**src/rtl/meas_sequencer_pkg.sv**
```systemverilog
// ---------------------------------------------------------------------------
// meas_sequencer_pkg
// Shared definitions for the measurement sequencer:
//   - state_t      : sequencer FSM state encoding
//   - CS_*         : chip-select codes driven on cs_sel
//   - MUX_*        : analog multiplexer channel codes driven on mux_chn
//   - DIAP_*       : one-hot range codes driven on diap
//   - key_for_mode : keys field of the SPI register word for a given mode
// ---------------------------------------------------------------------------
package meas_sequencer_pkg;

   typedef enum logic [3:0] {
      S_IDLE,
      S_RANGE_SET,
      S_RANGE_WAIT,
      S_SET_REG,
      S_WAIT_REG,
      S_GEN_ON,
      S_SET_MUX,
      S_SETTLE,
      S_MEASURE,
      S_WAIT_ADC,
      S_PUSH1,
      S_PUSH2,
      S_GEN_OFF,
      S_NEXT_MODE,
      S_DONE
   } state_t;

   localparam logic [1:0] CS_NONE = 2'b11;
   localparam logic [1:0] CS_REG  = 2'b10;
   localparam logic [1:0] CS_DAC  = 2'b01;

   localparam logic [2:0] MUX_NONE      = 3'b000;
   localparam logic [2:0] MUX_CURRENT   = 3'b010;
   localparam logic [2:0] MUX_POTENTIAL = 3'b001;

   localparam logic [2:0] DIAP_5V  = 3'b001;
   localparam logic [2:0] DIAP_10V = 3'b010;
   localparam logic [2:0] DIAP_20V = 3'b100;

   localparam int KEYS_W = 5;

   // The relay key code of mode m is simply m.
   function automatic logic [KEYS_W-1:0] key_for_mode(input logic [KEYS_W-1:0] mode);
      return mode;
   endfunction

endpackage

```
**src/rtl/meas_sequencer_settle_timer.sv**
```systemverilog
// ---------------------------------------------------------------------------
// settle_timer
// Down-counter counting generator periods after a mux change.
//   clk, rst : clock, synchronous active-high reset
//   load     : load counter with value (wins over tick)
//   value    : number of periods to wait
//   tick     : one-cycle generator-period pulse, decrements while non-zero
//   zero     : counter is zero
// ---------------------------------------------------------------------------
module settle_timer #(
   parameter int WIDTH = 4
) (
   input  logic             clk,
   input  logic             rst,
   input  logic             load,
   input  logic [WIDTH-1:0] value,
   input  logic             tick,
   output logic             zero
);

   logic [WIDTH-1:0] count_reg;

   always_ff @(posedge clk) begin
      if (rst) begin
         count_reg <= '0;
      end else if (load) begin
         count_reg <= value;
      end else if (tick && (count_reg != '0)) begin
         count_reg <= count_reg - 1'b1;
      end
   end

   assign zero = (count_reg == '0);

endmodule

```
**src/rtl/meas_sequencer.sv**
```systemverilog
// ---------------------------------------------------------------------------
// meas_sequencer
// Runs a measurement sequence: one ranging conversion selects the voltage
// range, then every enabled mode programs the SPI register, switches the
// generator on, measures current (and potential for modes >= 2) after a
// settle period, and pushes both ADC results of every pass into the FIFO.
//   clk, rst                  : clock, synchronous active-high reset
//   enable, abort             : start level / terminate pulse
//   mode_mask, settle_periods : sequence configuration, captured at start
//   gen_new_period            : generator period pulse
//   gen_enable                : generator run enable
//   reg_data/reg_start/reg_done : SPI register word, start, completion
//   cs_sel, mux_chn           : chip-select and analog mux codes
//   adc_start/adc_range/adc_done/adc_data_1/adc_data_2 : ADC handshake
//   fifo_data/fifo_wr/fifo_full : FIFO write port
//   busy, done, diap          : status, end pulse, selected range
// ---------------------------------------------------------------------------
module meas_sequencer
   import meas_sequencer_pkg::*;
#(
   parameter int                  NUM_MODES = 5,
   parameter int                  DATA_W    = 24,
   parameter int                  SETTLE_W  = 4,
   parameter logic [DATA_W-1:0]   TH_LO     = 24'h200000,
   parameter logic [DATA_W-1:0]   TH_HI     = 24'h600000
) (
   input  logic                 clk,
   input  logic                 rst,
   input  logic                 enable,
   input  logic                 abort,
   input  logic [NUM_MODES-1:0] mode_mask,
   input  logic [SETTLE_W-1:0]  settle_periods,
   input  logic                 gen_new_period,
   output logic                 gen_enable,
   output logic [7:0]           reg_data,
   output logic                 reg_start,
   input  logic                 reg_done,
   output logic [1:0]           cs_sel,
   output logic [2:0]           mux_chn,
   output logic                 adc_start,
   output logic                 adc_range,
   input  logic                 adc_done,
   input  logic [DATA_W-1:0]    adc_data_1,
   input  logic [DATA_W-1:0]    adc_data_2,
   output logic [DATA_W-1:0]    fifo_data,
   output logic                 fifo_wr,
   input  logic                 fifo_full,
   output logic                 busy,
   output logic                 done,
   output logic [2:0]           diap
);

   state_t                state_reg, state_next;
   logic                  gen_enable_reg, gen_enable_next;
   logic [1:0]            cs_sel_reg, cs_sel_next;
   logic [2:0]            mux_chn_reg, mux_chn_next;
   logic [2:0]            diap_reg, diap_next;
   logic [7:0]            reg_data_reg, reg_data_next;
   logic [DATA_W-1:0]     fifo_data_reg, fifo_data_next;
   logic [DATA_W-1:0]     data2_reg, data2_next;
   logic [NUM_MODES-1:0]  pend_reg, pend_next;     // enabled modes not yet run
   logic [KEYS_W-1:0]     mode_reg, mode_next;     // current mode number (1-based)
   logic                  pass_reg, pass_next;     // 0 = current, 1 = potential
   logic [SETTLE_W-1:0]   settle_reg, settle_next;

   logic [NUM_MODES-1:0]  cur_onehot;
   logic [KEYS_W-1:0]     first_mode;
   logic                  any_pend;
   logic [2:0]            range_diap;
   logic                  settle_zero;

   function automatic logic [2:0] classify(input logic [DATA_W-1:0] r);
      if (r < TH_LO) begin
         return DIAP_5V;
      end else if (r < TH_HI) begin
         return DIAP_10V;
      end
      return DIAP_20V;
   endfunction

   // One-hot of the running mode, used to retire it from the pending set.
   genvar gi;
   generate
      for (gi = 0; gi < NUM_MODES; gi++) begin : g_cur
         assign cur_onehot[gi] = (mode_reg == KEYS_W'(gi + 1));
      end
   endgenerate

   // Lowest pending mode: skipped modes cost no cycles.
   always_comb begin
      first_mode = '0;
      for (int i = NUM_MODES - 1; i >= 0; i--) begin
         if (pend_reg[i]) begin
            first_mode = KEYS_W'(i + 1);
         end
      end
   end

   assign any_pend   = |pend_reg;
   assign range_diap = classify(adc_data_1);

   settle_timer #(
      .WIDTH (SETTLE_W)
   ) u_settle_timer (
      .clk   (clk),
      .rst   (rst),
      .load  (state_reg == S_SET_MUX),
      .value (settle_reg),
      .tick  (gen_new_period),
      .zero  (settle_zero)
   );

   always_ff @(posedge clk) begin
      if (rst) begin
         state_reg      <= S_IDLE;
         gen_enable_reg <= 1'b0;
         cs_sel_reg     <= CS_NONE;
         mux_chn_reg    <= MUX_NONE;
         diap_reg       <= DIAP_20V;
         reg_data_reg   <= '0;
         fifo_data_reg  <= '0;
         data2_reg      <= '0;
         pend_reg       <= '0;
         mode_reg       <= '0;
         pass_reg       <= 1'b0;
         settle_reg     <= '0;
      end else begin
         state_reg      <= state_next;
         gen_enable_reg <= gen_enable_next;
         cs_sel_reg     <= cs_sel_next;
         mux_chn_reg    <= mux_chn_next;
         diap_reg       <= diap_next;
         reg_data_reg   <= reg_data_next;
         fifo_data_reg  <= fifo_data_next;
         data2_reg      <= data2_next;
         pend_reg       <= pend_next;
         mode_reg       <= mode_next;
         pass_reg       <= pass_next;
         settle_reg     <= settle_next;
      end
   end

   // Registered outputs are loaded on the transition into the state that
   // owns them, so they are valid for the whole of that state.
   always_comb begin
      state_next      = state_reg;
      gen_enable_next = gen_enable_reg;
      cs_sel_next     = cs_sel_reg;
      mux_chn_next    = mux_chn_reg;
      diap_next       = diap_reg;
      reg_data_next   = reg_data_reg;
      fifo_data_next  = fifo_data_reg;
      data2_next      = data2_reg;
      pend_next       = pend_reg;
      mode_next       = mode_reg;
      pass_next       = pass_reg;
      settle_next     = settle_reg;

      case (state_reg)
         S_IDLE: begin
            if (enable && gen_new_period) begin
               state_next    = S_RANGE_SET;
               pend_next     = mode_mask;
               settle_next   = settle_periods;
               diap_next     = DIAP_20V;
               mux_chn_next  = MUX_CURRENT;
               reg_data_next = {DIAP_20V, key_for_mode(KEYS_W'(1))};
            end
         end
         S_RANGE_SET: state_next = S_RANGE_WAIT;
         S_RANGE_WAIT: begin
            if (adc_done) begin
               diap_next    = range_diap;
               mux_chn_next = MUX_NONE;
               if (any_pend) begin
                  state_next    = S_SET_REG;
                  mode_next     = first_mode;
                  pass_next     = 1'b0;
                  cs_sel_next   = CS_REG;
                  reg_data_next = {range_diap, key_for_mode(first_mode)};
               end else begin
                  state_next = S_DONE;
               end
            end
         end
         S_SET_REG: state_next = S_WAIT_REG;
         S_WAIT_REG: begin
            if (reg_done) begin
               state_next      = S_GEN_ON;
               cs_sel_next     = CS_DAC;
               gen_enable_next = 1'b1;
            end
         end
         S_GEN_ON: begin
            state_next   = S_SET_MUX;
            mux_chn_next = MUX_CURRENT;
         end
         S_SET_MUX: state_next = S_SETTLE;
         S_SETTLE: begin
            if (settle_zero) begin
               state_next = S_MEASURE;
            end
         end
         S_MEASURE: state_next = S_WAIT_ADC;
         S_WAIT_ADC: begin
            if (adc_done) begin
               state_next     = S_PUSH1;
               fifo_data_next = adc_data_1;
               data2_next     = adc_data_2;
            end
         end
         S_PUSH1: begin
            if (!fifo_full) begin
               state_next     = S_PUSH2;
               fifo_data_next = data2_reg;
            end
         end
         S_PUSH2: begin
            if (!fifo_full) begin
               if ((mode_reg == KEYS_W'(1)) || pass_reg) begin
                  state_next      = S_GEN_OFF;
                  gen_enable_next = 1'b0;
                  cs_sel_next     = CS_NONE;
                  mux_chn_next    = MUX_NONE;
               end else begin
                  state_next   = S_SET_MUX;
                  pass_next    = 1'b1;
                  mux_chn_next = MUX_POTENTIAL;
               end
            end
         end
         S_GEN_OFF: begin
            state_next = S_NEXT_MODE;
            pend_next  = pend_reg & ~cur_onehot;
         end
         S_NEXT_MODE: begin
            if (any_pend) begin
               state_next    = S_SET_REG;
               mode_next     = first_mode;
               pass_next     = 1'b0;
               cs_sel_next   = CS_REG;
               reg_data_next = {diap_reg, key_for_mode(first_mode)};
            end else begin
               state_next = S_DONE;
            end
         end
         S_DONE: state_next = S_IDLE;
         default: state_next = S_IDLE;
      endcase

      // Abort overrides everything decided above.
      if (abort && (state_reg != S_IDLE)) begin
         state_next      = S_IDLE;
         gen_enable_next = 1'b0;
         cs_sel_next     = CS_NONE;
         mux_chn_next    = MUX_NONE;
      end
   end

   assign gen_enable = gen_enable_reg;
   assign cs_sel     = cs_sel_reg;
   assign mux_chn    = mux_chn_reg;
   assign diap       = diap_reg;
   assign reg_data   = reg_data_reg;
   assign fifo_data  = fifo_data_reg;

   assign busy      = (state_reg != S_IDLE);
   assign done      = (state_reg == S_DONE);
   assign reg_start = (state_reg == S_SET_REG);
   assign adc_start = (state_reg == S_RANGE_SET) || (state_reg == S_MEASURE);
   assign adc_range = (state_reg == S_RANGE_SET) || (state_reg == S_RANGE_WAIT);
   assign fifo_wr   = ((state_reg == S_PUSH1) || (state_reg == S_PUSH2)) && !fifo_full;

endmodule

```
**config.mk**
```make
export PLATFORM = ihp-sg13g2
export DESIGN_NAME = meas_sequencer
export DESIGN_NICKNAME = d
export VERILOG_FILES = /design/src/rtl/meas_sequencer_pkg.sv /design/src/rtl/meas_sequencer_settle_timer.sv /design/src/rtl/meas_sequencer.sv
export SDC_FILE = /design/constraint.sdc
export NUM_CORES = 1
export LEC_CHECK = 0
export BUFFER_PORTS_ARGS = -buffer_cell sg13g2_buf_2
export CORE_ASPECT_RATIO = 1.75
export CORE_UTILIZATION = 50
export CTS_CLUSTER_DIAMETER = 100
export DETAILED_ROUTE_END_ITERATION = 6
export GPL_TIMING_DRIVEN = 0
export PLACE_DENSITY = 0.85
export SLEW_MARGIN = 20
export SYNTH_ARGS = -nofsm -noshare
export SYNTH_HDL_FRONTEND = slang
export SYNTH_SLANG_ARGS = --single-unit
```
**constraint.sdc**
```tcl
create_clock -name clk -period 3.2 [get_ports clk]
set_input_delay 0.64 -clock clk [delete_from_list [all_inputs] [get_ports clk]]
set_output_delay 0.64 -clock clk [all_outputs]
set_load 0.01 [all_outputs]
```
Word-level counts from Yosys, hierarchy flattened
Cells that the tools add are included.
{ "word_totals": {"elab_cells": 143, "register_bits": 88, "in_bits": 65} }
{ "op_classes": {"bitwise_logic": 2, "muxes": 58, "n_reduce_logical": 37, "n_addsub": 1, "eq_ne": 30, "order_cmp": 2} }
{ "ops": {"columns": ["cell", "n"], "rows": [
  ["case mux 4 bit (14 select lines)", 1],
  ["2-to-1 mux 24 bit", 2],
  ["case mux 24 bit (2 select lines)", 1],
  ["2-to-1 mux 4 bit", 11],
  ["2-to-1 mux 5 bit", 7],
  ["2-to-1 mux 8 bit", 4],
  ["equality test 4 bit (second input constant)", 7],
  ["2-to-1 mux 3 bit", 9],
  ["less-than comparator 24 x 22 -> 1 bit (second input constant)", 1],
  ["less-than comparator 24 x 23 -> 1 bit (second input constant)", 1],
  ["case mux 8 bit (3 select lines)", 1],
  ["inequality test 2 bit (second input constant)", 11],
  ["case mux 5 bit (2 select lines)", 2],
  ["equality test 4 x 3 -> 1 bit (second input constant)", 4],
  ["nonzero test 4 bit", 4],
  ["case mux 3 bit (4 select lines)", 1],
  ["AND reduction 4 bit", 3],
  ["nonzero test 2 bit", 6],
  ["equality test 5 x 2 -> 1 bit (second input constant)", 2],
  ["equality test 5 x 3 -> 1 bit (second input constant)", 2],
  ["2-to-1 mux 1 bit", 10],
  ["2-to-1 mux 2 bit", 5],
  ["AND reduction 5 bit", 2],
  ["equality test 4 x 2 -> 1 bit (second input constant)", 2],
  ["other kinds (19)", 31]
]} }

Longest topological paths before layout
Gate-level depths: netlist of run 1.
{ "depth": {"depth_word": 8, "mapped_depth": 9, "depth_no_buf": 6} }

Hierarchy
Synthesis of run 1 repeated with hierarchy kept, for this count alone.
{ "hier_totals": {"cells_unflattened": 519, "hier_area_um2": 8186.4} }
{ "by_module_without_submodules": {"columns": ["module", "instances", "cells_per_inst", "area_per_inst_um2", "seq_area_each_um2"], "rows": [
  ["meas_sequencer", 1, 490, 7740.0, 3870.1],
  ["settle_timer", 1, 29, 446.3, 196.0]
]} }

Worst setup path after synthesis of run 1
Ideal clock, no wire load.
{ "synth_path": {"path_kind": "input-to-reg", "start": "input adc_done", "end": "register state_reg[2]", "t_arrival_ps": 1419, "setup_ps": 121, "n_path_buf": 1, "setup_slack_ps": 1660, "path_stages": 7, "cell_sequence": "buf_4 nor2b_2 mux2_1 a221oi_1 nand2b_2 o21ai_1 nor2b_1"} }
{ "synth_via": {"elab_chain_cells": 2, "word_cells_on_any_way": 3, "cone_classes": "2 x eq/ne; 1 x reduce/logical"} }
{ "synth_lines": {"columns": ["item", "line_no", "rtl"], "rows": [
  ["start, declared", "meas_sequencer.sv:42", "input logic adc_done,"],
  ["inequality test 2 bit (no line)", null, null],
  ["AND reduction 7 bit (no line) *", null, null],
  ["end signal, assigned", "meas_sequencer.sv:128", "state_reg <= state_next;"],
  ["end, declared", "meas_sequencer.sv:53", "state_t state_reg, state_next;"]
]} }
Every way passes the cells marked *; elsewhere a longest branch is shown, timed or not.
A chain may end at the register's enable or synchronous reset.

Final worst setup path of run 1
{ "layout_path": {"start": "register state_reg[1]", "end": "output fifo_wr"} }
{ "layout_via": {"elab_chain_cells": 3, "word_cells_on_any_way": 4, "cone_classes": "2 x eq/ne; 2 x reduce/logical"} }
{ "layout_lines": {"columns": ["item", "line_no", "rtl"], "rows": [
  ["equality test 4 bit", "meas_sequencer.sv:272", "assign fifo_wr = ((state_reg == S_PUSH1) || (state_reg == S_PUSH2)) && !fifo_full;"],
  ["logical OR 1 bit *", "meas_sequencer.sv:272", null],
  ["logical AND 1 bit *", "meas_sequencer.sv:272", null],
  ["end, declared", "meas_sequencer.sv:46", "output logic fifo_wr,"]
]} }
Marks and branches as above.

==> results.txt, run 1 <==
- Synth warnings: 1
* Number of hold buffers added after CTS: 0
- Root buffer selected by CTS: sg13g2_buf_8
* Pins over their fanout limit: 1
* Share of cells above drive strength 1: 21.4%
* Gate Count Post-Synth: 523
* Most frequent cell after synthesis: sg13g2_nand2_1
- After synthesis, the largest area contributor takes up 49.0% of total cell area.
* Slew margin rel.: a little under nine tenths
- The hold violation count in the final report was 0.
* Synthesized-area fraction occupied by ao, oa, aoi and oai cells: 10.7%
- The tool flagged a number of max-cap violations equal to 0.
- Worst-case reg-to-reg path depth: 10
- Status: finished with violations
- Placeable core region: 16100 sq um
- Total inserted antenna cells: 0
- Worst Hold Path Cells: 2
- After synthesis the netlist holds a flip-flop and latch count of 83.
- After detailed routing, the average wire length per cell comes to 24.3 microns.
- TritonCTS built the clock tree.
- The clock net in this run drives a total of 83 sinks.
- Global-route usage over all layers: 9.66%
- Once layout is complete, the utilization of the core stands at 67.6%.
- Max VDD drop: 3660 uV
- Timing startpoint of the critical path: state_reg[1]
* Seq/Total Area, Yosys: roughly half
- The min-delay analysis places its worst path in the category flip-flop to flip-flop.
- For this run, the detailed router's first-pass iteration total came to 5.
- Cell Pwr Density: a little over 300 nW/um^2
- The floorplan step set the die height to 205 microns.
- Register area: 4070 sq um
- Total wire length after detailed routing: 18700 microns
- The routed layout has 4363 vias.
* Number of placed cells counting well taps: roughly 740
* Initial standard-cell utilization of the core: 51.5%
* Number of buffers on the longest clock path: 2
- Dominant combinational cell family by area after synthesis: simple AND/OR/NAND/NOR gates
- Worst-case clock skew: 0.00786 ns
* Crit share post-route: between 60% and 70%
- The final reports fail on max-fanout violations.
- STA puts the critical path data required time at roughly 2.6 ns.
* Leakage power: about 0.40 uW
* DRC violations left: 0
- STA classifies the critical path endpoint as a primary output.
* Type of origin of the critical path: flip-flop
- Fill cell total of the finished layout: just under 800
* HPWL reported at the end of detailed placement: 15400 microns
- The number of antenna violations at the first check in global routing is 0.
* Resize count post-CTS: 0
- Area share of and/or/nand/nor cells after synthesis: 26.0%
- The portion of synthesized area spent on multiplexers is ~6.3%.
* Via count of the first global-routing pass: 4241
* Area growth syn-to-layout: 31.4%
* Time the final worst path needs with I/O delays and setup: 2.05 ns
- DRT antenna net count: 0
- Max-slew violations: 0
- CTS built an H-tree with a depth of 4.
- Horizontal die dimension: 132 microns
* Cts bufs inserted: 17
- Summing all multi-input logic gate instances after layout gives 3600 sq um.
- Predominant post-synthesis flop cell: sg13g2_dfrbpq_1
- Critical path class: flip-flop to primary output
- sg13g2_dfrbpq_1 takes more of the synthesized area than any other cell.
- Number of primary I/O pins: 112
- In the post-synthesis netlist, the biggest area contributors are sg13g2_dfrbpq_1, sg13g2_nand2_1, sg13g2_a21oi_1.
- Setup violations remaining at the end of the flow were counted as 0.
* Library cells used by synthesis: 35
- The first global-routing pass estimated 28700 microns of wire.
- Nets: about 830
* Worst path arrival time: 1.41 ns
- Critical Path Fanout Max: 8
* Mean instance size in the synthesized netlist: 15.9 sq um
- Area share of xor/xnor cells in the synthesized design: 0.350%
- After detailed routing, the number of vias per cell comes to 5.65.
- In this run the most critical hold path is launched from reg_data[0].
* Critical R2R Launch: state_reg[1]
- Post CTS Setup Buffer Count: 0
- Number of design-rule violations left by the first detailed-router iteration: ~370
* Final Non-Filler Cells: 772
* Well-Tap Cells: 0
- Cell area after synthesis: 8300 sq um
- The die covers 27200 sq um.
* Top cells by instance count after synthesis: sg13g2_nand2_1, sg13g2_dfrbpq_1, sg13g2_nor2_1, sg13g2_a21oi_1, sg13g2_nor3_1
- Maximum number of pins on one net before global-route repair: 17
* Achievable frequency: between 400 and 500 MHz
- Clock-pin slew of the registers on the worst-case setup and hold paths: about 0.030 ns
- Transition time at the pin with the least slew margin: 0.343 ns
- Unrepaired setup endpoints after global routing: no
* Routability Congestion: 0.491
- The total overflow left after global routing is 0.
- Clock insertion delay at the later pin of the skew report: 0.30 ns
- Final sum of negative setup slack: 0 ns
* PortBufs: about 110
- In this run the core area contains 44 standard-cell rows.
routing by layer:
metal | routed length [microns] | vias up | GRT usage [%]
Metal1 | - | 2211 | -
Metal2 | 10600 | 1955 | 28.0
Metal3 | 6870 | 189 | 12.4
Metal4 | 1190 | 8 | 0.224
Metal5 | 52 | - | 0
final timing paths:
check                end  slack (ns)
max              fifo_wr        1.15
min          reg_data[0]        0.28
max reg2reg     pass_reg        1.50
min reg2reg  reg_data[0]        0.28
per-stage QoR:
step           worst slack [ns]  hold WS [ns]  instance area [sq um]  total power, uW
2_1_floorplan              1.66         0.277                   8910             2030
3_3_place_gp               1.54         0.280                   9880             2200
3_5_place_dp               1.47         0.279                  10100             2250
4_1_cts                    1.13         0.289                  10900             3350
5_1_grt                    1.02         0.303                  10900             3470
6_report                   1.15         0.284                  10900             3340
cells by family (layout without fill, tap and decap cells):
group,count (synthesis),after routing
compound gates,92,92
other cells,2,86
xor+xnor,2,2
flops,83,83
mux,29,29
simple gates,259,259
buf+inv,56,221
where the power goes:
group          internal [uW]  switching, uW
clock network            759            339
registers               1500           25.9
logic                    342            378
layout by cell type, fill, tap and decap left out:
cell | Yosys | routed
sg13g2_nand3b_1 | 4 | 4
sg13g2_nor3_1 | 41 | 41
sg13g2_dfrbpq_1 | 83 | 83
sg13g2_a21o_1 | 5 | 5
sg13g2_a22oi_1 | 2 | 2
sg13g2_nor4_1 | 2 | 2
sg13g2_and2_1 | 4 | 4
sg13g2_inv_2 | 1 | 1
sg13g2_nand2_1 | 85 | 85
sg13g2_or4_1 | 2 | 2
sg13g2_or2_1 | 7 | 7
sg13g2_buf_16 | 1 | 17
sg13g2_buf_8 | 7 | 8
sg13g2_tielo | 1 | 3
sg13g2_or3_1 | 2 | 2
sg13g2_nand2b_1 | 11 | 11
sg13g2_nand2b_2 | 4 | 4
sg13g2_nor2_2 | 3 | 3
sg13g2_nor2b_1 | 9 | 9
sg13g2_a221oi_1 | 5 | 5
sg13g2_a21oi_1 | 61 | 61
sg13g2_buf_2 | 9 | 116
sg13g2_buf_4 | 9 | 9
sg13g2_nand3_1 | 9 | 9
sg13g2_mux2_1 | 29 | 29
sg13g2_nor4_2 | 1 | 1
sg13g2_nor2b_2 | 3 | 3
sg13g2_xnor2_1 | 2 | 2
sg13g2_tiehi | 1 | 83
sg13g2_o21ai_1 | 18 | 18
sg13g2_nand2_2 | 2 | 2
sg13g2_a21o_2 | 1 | 1
sg13g2_buf_1 | 16 | 44
sg13g2_nor2_1 | 70 | 70
sg13g2_inv_1 | 13 | 26
worst max-delay path: stages, from the launching register on:
cell and delay (ns):
sg13g2_dfrbpq_1 0.21, sg13g2_buf_16 0.09, sg13g2_buf_1 0.16, sg13g2_buf_4 0.15
sg13g2_buf_1 0.17, sg13g2_inv_1 0.08, sg13g2_nor3_1 0.14, sg13g2_buf_2 0.13
area by class of cell:
cell class                      instances  area share, %
Clock buffer                           17           6.87
Tie cell                               86           5.72
Inverter                               14          0.715
Multi-Input combinational cell        382           33.0
Timing Repair Buffer                  135           10.8
Clock inverter                         13          0.649
Buffer                                 42           4.94
Sequential cell                        83           37.3
Power figures use the tool's default switching activity.
==> run 2: changes to the inputs <==
Settings changed: PLACE_DENSITY 0.85 to 0.88.
Clock period 3.2 ns to 1.7 ns, I/O delays scaled along.
==> run 2 against run 1 <==
Against the previous run:
- the flow still finishes with violations (max-fanout violations)
- utilization up 0.24 points
- cell count is the same
- worst hold slack worse by 0.069 ns
- sequential power up 88%
- power grew 89%
- setup slack got worse by 1.1 ns
- sequential share of layout area shrank 0.13 points
==> results.txt, run 2 (synthesis gave the netlist of run 1 again) <==
* Status: finished with violations
- Violations in the final reports: max-fanout violations
- Pre-antenna DRT Iters: 5 (unchanged)
* Clock tree from TritonCTS: built
- Net switching fraction of the power: 22.3% (+0.12 points)
- The height of the die is 205 microns (unchanged).
* Clock Power Share: 32.7% (-0.2 points)
- Number of primary I/O pins: 112 (unchanged)
- Number of placement rows: 44 (unchanged)
* DRT antenna net count: 0 (unchanged)
- Leakage power: 0.393 uW (-2.2%)
- The detailed-route DRC error count is 0 (unchanged).
- The wire length on Metal2 came to 11300 microns (+6.4%).
- Time the final worst path needs with I/O delays and setup: 1.61 ns
* Cell Pwr Density: 579 nW/um^2 (+89%)
- Type of origin of the critical path: flip-flop
- Global-route usage over all layers: 9.90% (+0.24 points)
* Int Pwr: 4920 uW (+89%)
- Worst path arrival time: 1.27 ns (-0.14 ns)
- The area growth from synthesis to layout is 31.8%.
- The number of input and output port buffers inserted is 107 (unchanged).
* Hold Fails Final Rpt: 0 (unchanged)
- Unrepaired setup endpoints after global routing: no
* Nets: 826 (unchanged)
- Routability Congestion: 0.493 (+0.45%)
- Post-layout instance area: 10900 sq um (+0.35%)
- Sinks on the clock net: 83 (unchanged)
* Max VDD drop: 4500 uV (+23%)
- Wire length of the first global-routing pass: 29400 microns (+2.2%)
- The H-tree depth was 4 (unchanged).
* Via density: 5.65 (about the same)
* Number of buffers on the longest clock path: 2 (unchanged)
* DIE AREA: 27200 sq um (unchanged)
* Total wire length after detailed routing: 19100 microns (+2.1%)
- The final count of negative-setup-slack endpoints is 0 (unchanged).
* Initial standard-cell utilization of the core: 51.5% (unchanged)
- The average routed wire per standard cell came to 24.8 microns (+2.1%).
* Metal4 routed wirelength: 1160 microns (-2.3%)
- The clock skew after layout is 0.00449 ns (-0.00338 ns).
- Crit end category: primary output
- Maximum number of pins on one net before global-route repair: 17 (unchanged)
- Number of vias in the routed layout: 4364 (+0.023%)
- Reported max-cap violation count: 0 (unchanged)
- Overflow left after global routing: 0 (unchanged)
* Crit share post-route: a little over nine tenths
- Achievable frequency: 620 MHz
* Post CTS Setup Buffer Count: 0 (unchanged)
- Sw power: 1410 uW (+90%)
- Max-slew violations: 0 (unchanged)
- The clock-pin transition on the worst setup and hold timing paths is 0.03 ns (about the same).
* Horizontal die dimension: 132 microns (unchanged)
* Cts bufs inserted: 17 (unchanged)
- The path class of the tightest hold or removal check is input port to flip-flop.
- HPWL reported at the end of detailed placement: 15700 microns (+2.1%)
* Uppermost signal routing layer after detailed routing: Metal4
* Share of cells above drive strength 1: 22.7% (+1.3 points)
- The max-fanout violation count was 1 (unchanged).
- The final sum of negative setup slack is 0 ns (unchanged).
* Critical Path Fanout Max: 8 (unchanged)
- Number of antenna violations at the first check in global routing: 0 (unchanged)
* Sequential group share of total power: 45.5% (about the same)
* Root buffer selected by CTS: sg13g2_buf_8
* Placeable core region: 16100 sq um (unchanged)
* Most used cells in the layout excluding fill and tap cells: sg13g2_buf_2, sg13g2_nand2_1, sg13g2_dfrbpq_1, sg13g2_tiehi, sg13g2_nor2_1
- Total inserted antenna cells: 0 (unchanged)
- The worst setup path is of the flip-flop to primary output kind.
- The clock insertion delay at the later pin of the skew report is 0.29 ns (about the same).
* Required @ worst endpoint: 1.36 ns (-1.20 ns)
- Fill cell total of the finished layout: 807 (+4.3%)
* Share of total power in combinational logic: 21.9% (+0.4 points)
* Slew margin rel.: 86.6% (+0.21 points)
- Cell area reported after detailed placement: 10100 sq um (unchanged)
- Transition time at the pin with the least slew margin: 0.337 ns (-0.00534 ns)
- The via count of the first global-routing pass is 4242 (+0.024%).
* Well-Tap Cells: 0 (unchanged)
- Metal3 wire length: 6660 microns (-3.1%)
- Number of design-rule violations left by the first detailed-router iteration: 254 (-30%)
- Most frequent standard cell in the layout excluding fill and tap cells: sg13g2_buf_2
[run 2: area by class of cell]
type	instances	area, sq um	area share (%)
flip-flops and latches	83	4070	37.2
plain buffers	42	539	4.92
inverters	14	78.0	0.713
clock buffers	17	749	6.85
repair buffers	135	1190	10.9
clock inverters	13	70.8	0.647
multi-input cells	382	3630	33.1
tie cells	86	624	5.70
[run 2: metal layers]
metal,vias to the layer above,track usage (%)
Metal1,2212,-
Metal2,1962,29.7
Metal3,190,12.1
Metal4,0,0.0861
Metal5,-,0
[run 2: what timing repair did]
item / CTS / global route
resized for setup: 3 / 8
hold buffers: 0 / 0
gates cloned: 0 / 0
endpoints found under the setup margin: 2 / 21
pin swaps: 0 / 0
[run 2: power by group through the flow]
stage	Clock [uW]	Combinational, uW	Sequential (uW)
6_report	2070	1390	2880
5_1_grt	2180	1500	2890
4_1_cts	2100	1340	2880
3_5_place_dp	0	1330	2900
3_3_place_gp	0	1240	2890
2_1_floorplan	0	915	2900
[run 2: final timing paths]
check	from	slack, ns	depth (start not counted)	endpoint
setup / recovery	state_reg[1]	0.09	7	fifo_wr
hold / removal	adc_data_2[17]	0.22	3	data2_reg[17]
setup reg to reg	state_reg[3]	0.16	11	fifo_data[15]
hold reg to reg	reg_data[0]	0.29	2	reg_data[0]
[run 2: metrics by stage]
stage               instances  hold WS [ns]  setup slack (ns)  total power [uW]  utilization (%)
global placement          714         0.280             0.335              4140             61.3
floorplan                 607         0.277             0.460              3820                -
global route              772         0.191           0.00220              6570             67.9
CTS                       772         0.196            0.0101              6320             67.7
detailed placement        742         0.280            0.0685              4230             62.5
finish                    772         0.216            0.0884              6330             67.9
[run 2: worst max-delay path, stage by stage (launching register included)]
cell	delay [ns]
sg13g2_dfrbpq_1	0.21
sg13g2_buf_16	0.09
sg13g2_buf_2	0.11
sg13g2_buf_4	0.12
sg13g2_buf_2	0.13
sg13g2_inv_1	0.08
sg13g2_nor3_2	0.12
sg13g2_buf_2	0.12
==> run 3: changes to the inputs <==
Settings changed: SETUP_SLACK_MARGIN set to 0.3.
==> run 3 against run 2 <==
Against the previous run:
- the flow still finishes with violations (max-fanout violations)
- die area stayed put
- clock skew is 0.0022 ns higher
- count of clock-buffer cells in the layout stayed put
- cell count is 4.8% higher
- critical path depth is 4 higher
- global-route usage is 0.21 points higher
- clock power hardly changed
- wire length is 7.8% higher
- via count is 5.2% higher
- sequential share of layout area is 2.4 points lower
- combinational power is 42% higher
- critical path type is now flip-flop to flip-flop
==> results.txt, run 3 (synthesis gave the netlist of run 1 again) <==
- The run finished, with violations left.
- Violations in the final reports: max-fanout violations
* Overflow left after global routing: 0 (unchanged)
* Cell Pwr Density: 593 nW/um^2 (+2.5%)
- Transition time at the pin with the least slew margin: 0.272 ns (-0.0650 ns)
* Final sum of negative setup slack: 0 ns (unchanged)
- Sinks on the clock net: 83 (unchanged)
- Fill cell total of the finished layout: 739 (-8.4%)
- Routability Congestion: 0.493 (unchanged)
- Total inserted antenna cells: 0 (unchanged)
- The path depth of the worst reg2reg path was 11 (unchanged).
- In the layout the commonest cells are sg13g2_buf_2, sg13g2_nand2_1, sg13g2_tiehi, sg13g2_dfrbpq_1, sg13g2_nor2_1.
- Required @ worst endpoint: 1.88 ns (+0.52 ns)
- Critical path cell sequence: buf_8 > buf_16 > or2_1 > buf_4 > nand2b_2 > buf_8 > nor2_2 > or4_1 > buf_8 > mux2_1 > nor2b_2
- The total number of placement rows is 44 (unchanged).
- The max capacitance violation total was 0 (unchanged).
* Hold Fails Final Rpt: 0 (unchanged)
- The time the final worst path needs with I/O delays and setup is 1.47 ns (-0.137 ns).
- PortBufs: 107 (unchanged)
- Clock insertion delay at the later pin of the skew report: 0.30 ns (about the same)
* Number of primary I/O pins: 112 (unchanged)
* Clock tree from TritonCTS: built
- The height of the die is 205 microns (unchanged).
- Most frequent standard cell in the layout excluding fill and tap cells: sg13g2_buf_2
* Pins over their fanout limit: 1 (unchanged)
* Leakage power: 0.369 uW (-5.9%)
- Metal4 routed wirelength: 1260 microns (+8.6%)
- The total iterations of the first detailed-routing run is 4 (-1).
* Via density: 5.68 (+0.43%)
- The via count of the first global-routing pass came to 4268 (+0.61%).
- Routed length per instance: 25.5 microns (+2.8%)
- The remaining antenna violation count after routing came to 0 (unchanged).
* Worst-path cell with the longest stage delay: sg13g2_dfrbpq_2
* Horizontal die dimension: 132 microns (unchanged)
* Max VDD drop: 5210 uV (+16%)
- Routed Metal2 length: 12200 microns (+8.5%)
- Critical Path Fanout Max: 8 (unchanged)
- The timing-limited maximum frequency is 678 MHz (+9.3%).
- The initial detailed-routing violation count is 322 (+27%).
- Number of buffers on the longest clock path: 2 (unchanged)
* Total wire length after detailed routing: 20600 microns (+7.8%)
- Area growth syn-to-layout: 40.9%
- Max-slew violations: 0 (unchanged)
- The pin count of the biggest net entering global routing is 17 (unchanged).
* Well-Tap Cells: 0 (unchanged)
* Cts bufs inserted: 17 (unchanged)
- Metal3 wire length: 7080 microns (+6.3%)
- HPWL reported at the end of detailed placement: 15700 microns (unchanged)
- The H-tree depth was 4 (unchanged).
- Share of cells above drive strength 1: 24.8% (+2.2 points)
* Count of endpoints failing setup in the final report: 0 (unchanged)
- The data arrival time at the worst-slack endpoint is 1.65 ns (+0.38 ns).
- The clock-pin transition on the worst setup and hold timing paths came to 0.03 ns (about the same).
* Number of vias in the routed layout: 4593 (+5.2%)
- Initial standard-cell utilization of the core: 51.5% (unchanged)
- The total power was 6940 uW (+9.6%).
- Largest stage delay on the critical path: 0.19 ns (-0.02 ns)
* Nets: 863 (+4.5%)
- The area of the placeable core came to 16100 sq um (unchanged).
- Kind of path behind the tightest hold check: input port to flip-flop
- The die area is 27200 sq um (unchanged).
- The detailed-route DRC error count was 0 (unchanged).
* Type of origin of the critical path: flip-flop
- Wire length of the first global-routing pass: 29900 microns (+1.9%)
- Global-route usage over all layers: 10.1% (+0.21 points)
* Critical path class: flip-flop to flip-flop
- Worst Hold Path Cells: 3 (unchanged)
- Slew margin rel.: 89.1% (+2.6 points)
* Crit share post-route: 86.7% (-8.1 points)
- The number of antenna violations at the first check in global routing came to 0 (unchanged).
* Unrepaired setup endpoints after global routing: yes
- STA classifies the critical path endpoint as a flip-flop.
- Worst-case clock skew: 0.00666 ns (+0.00217 ns)
* Root buffer selected by CTS: sg13g2_buf_8
- Counting stages on the worst path, the most repeated cell is sg13g2_buf_8.
run 3: cell count changes in the layout (fill, tap and decap cells not counted), moves of 2 or more:
cell	delta
sg13g2_nor3_2	+2
sg13g2_dfrbpq_1	-3
sg13g2_nor3_1	-2
sg13g2_nor2b_1	-2
sg13g2_buf_8	+5
sg13g2_dfrbpq_2	+3
sg13g2_nand2b_1	-2
sg13g2_nand2b_2	+2
sg13g2_buf_1	+23
sg13g2_nor2b_2	+2
sg13g2_buf_16	+9
run 3: timing repair:
item                                    CTS  global route
pin swaps                                 5            15
resized for setup                        38            31
setup buffers                             5            32
endpoints found under the setup margin   67            66
hold buffers                              0             0
run 3: cell type report:
cell class | count | area (sq um) | share of cell area (%)
buffer | 42 | 675 | 5.77
clock buffer | 17 | 749 | 6.41
clock inverter | 13 | 70.8 | 0.605
inverter | 14 | 90.7 | 0.775
multi-input combinational | 382 | 3670 | 31.3
sequential | 83 | 4070 | 34.8
tie | 86 | 624 | 5.33
timing repair buffer | 172 | 1750 | 15.0
run 3: worst paths after layout:
| check | end | from | slack, ns |
|---|---|---|---|
| setup / recovery | diap[0] | state_reg[3] | 0.23 |
| hold / removal | data2_reg[17] | adc_data_2[17] | 0.21 |
| setup reg to reg | diap[0] | state_reg[3] | 0.23 |
| hold reg to reg | reg_data[0] | reg_data[0] | 0.29 |
run 3: where the power goes:
part | total [uW] | switching, uW | internal, uW
clock | 2080 | 652 | 1430
combinational | 1970 | 882 | 1090
sequential | 2890 | 57.4 | 2830
run 3: worst max-delay path, delay by kind of cell (launching register included):
kind / cells / cell delay (ns)
muxes: 1 / 0.16
DFF: 1 / 0.19
and+or+nand+nor: 5 / 0.57
buffers and inverters: 5 / 0.44
run 3: through the flow:
step / util, % / setup WS (ns) / hold WS [ns] / area [sq um] / std cells
floorplan: - / 0.460 / 0.277 / 8910 / 607
global placement: 61.3 / 0.335 / 0.280 / 9880 / 714
detailed placement: 62.5 / 0.0685 / 0.280 / 10100 / 742
CTS: 69.4 / 0.244 / 0.196 / 11200 / 777
global route: 72.5 / 0.168 / 0.188 / 11700 / 809
finish: 72.5 / 0.225 / 0.210 / 11700 / 809
run 3: routing by layer:
metal | share of wire (%) | global-route usage [%]
Metal5 | 0.029 | 0
Metal4 | 6.1 | 0.189
Metal3 | 34 | 12.3
Metal2 | 59 | 30.3
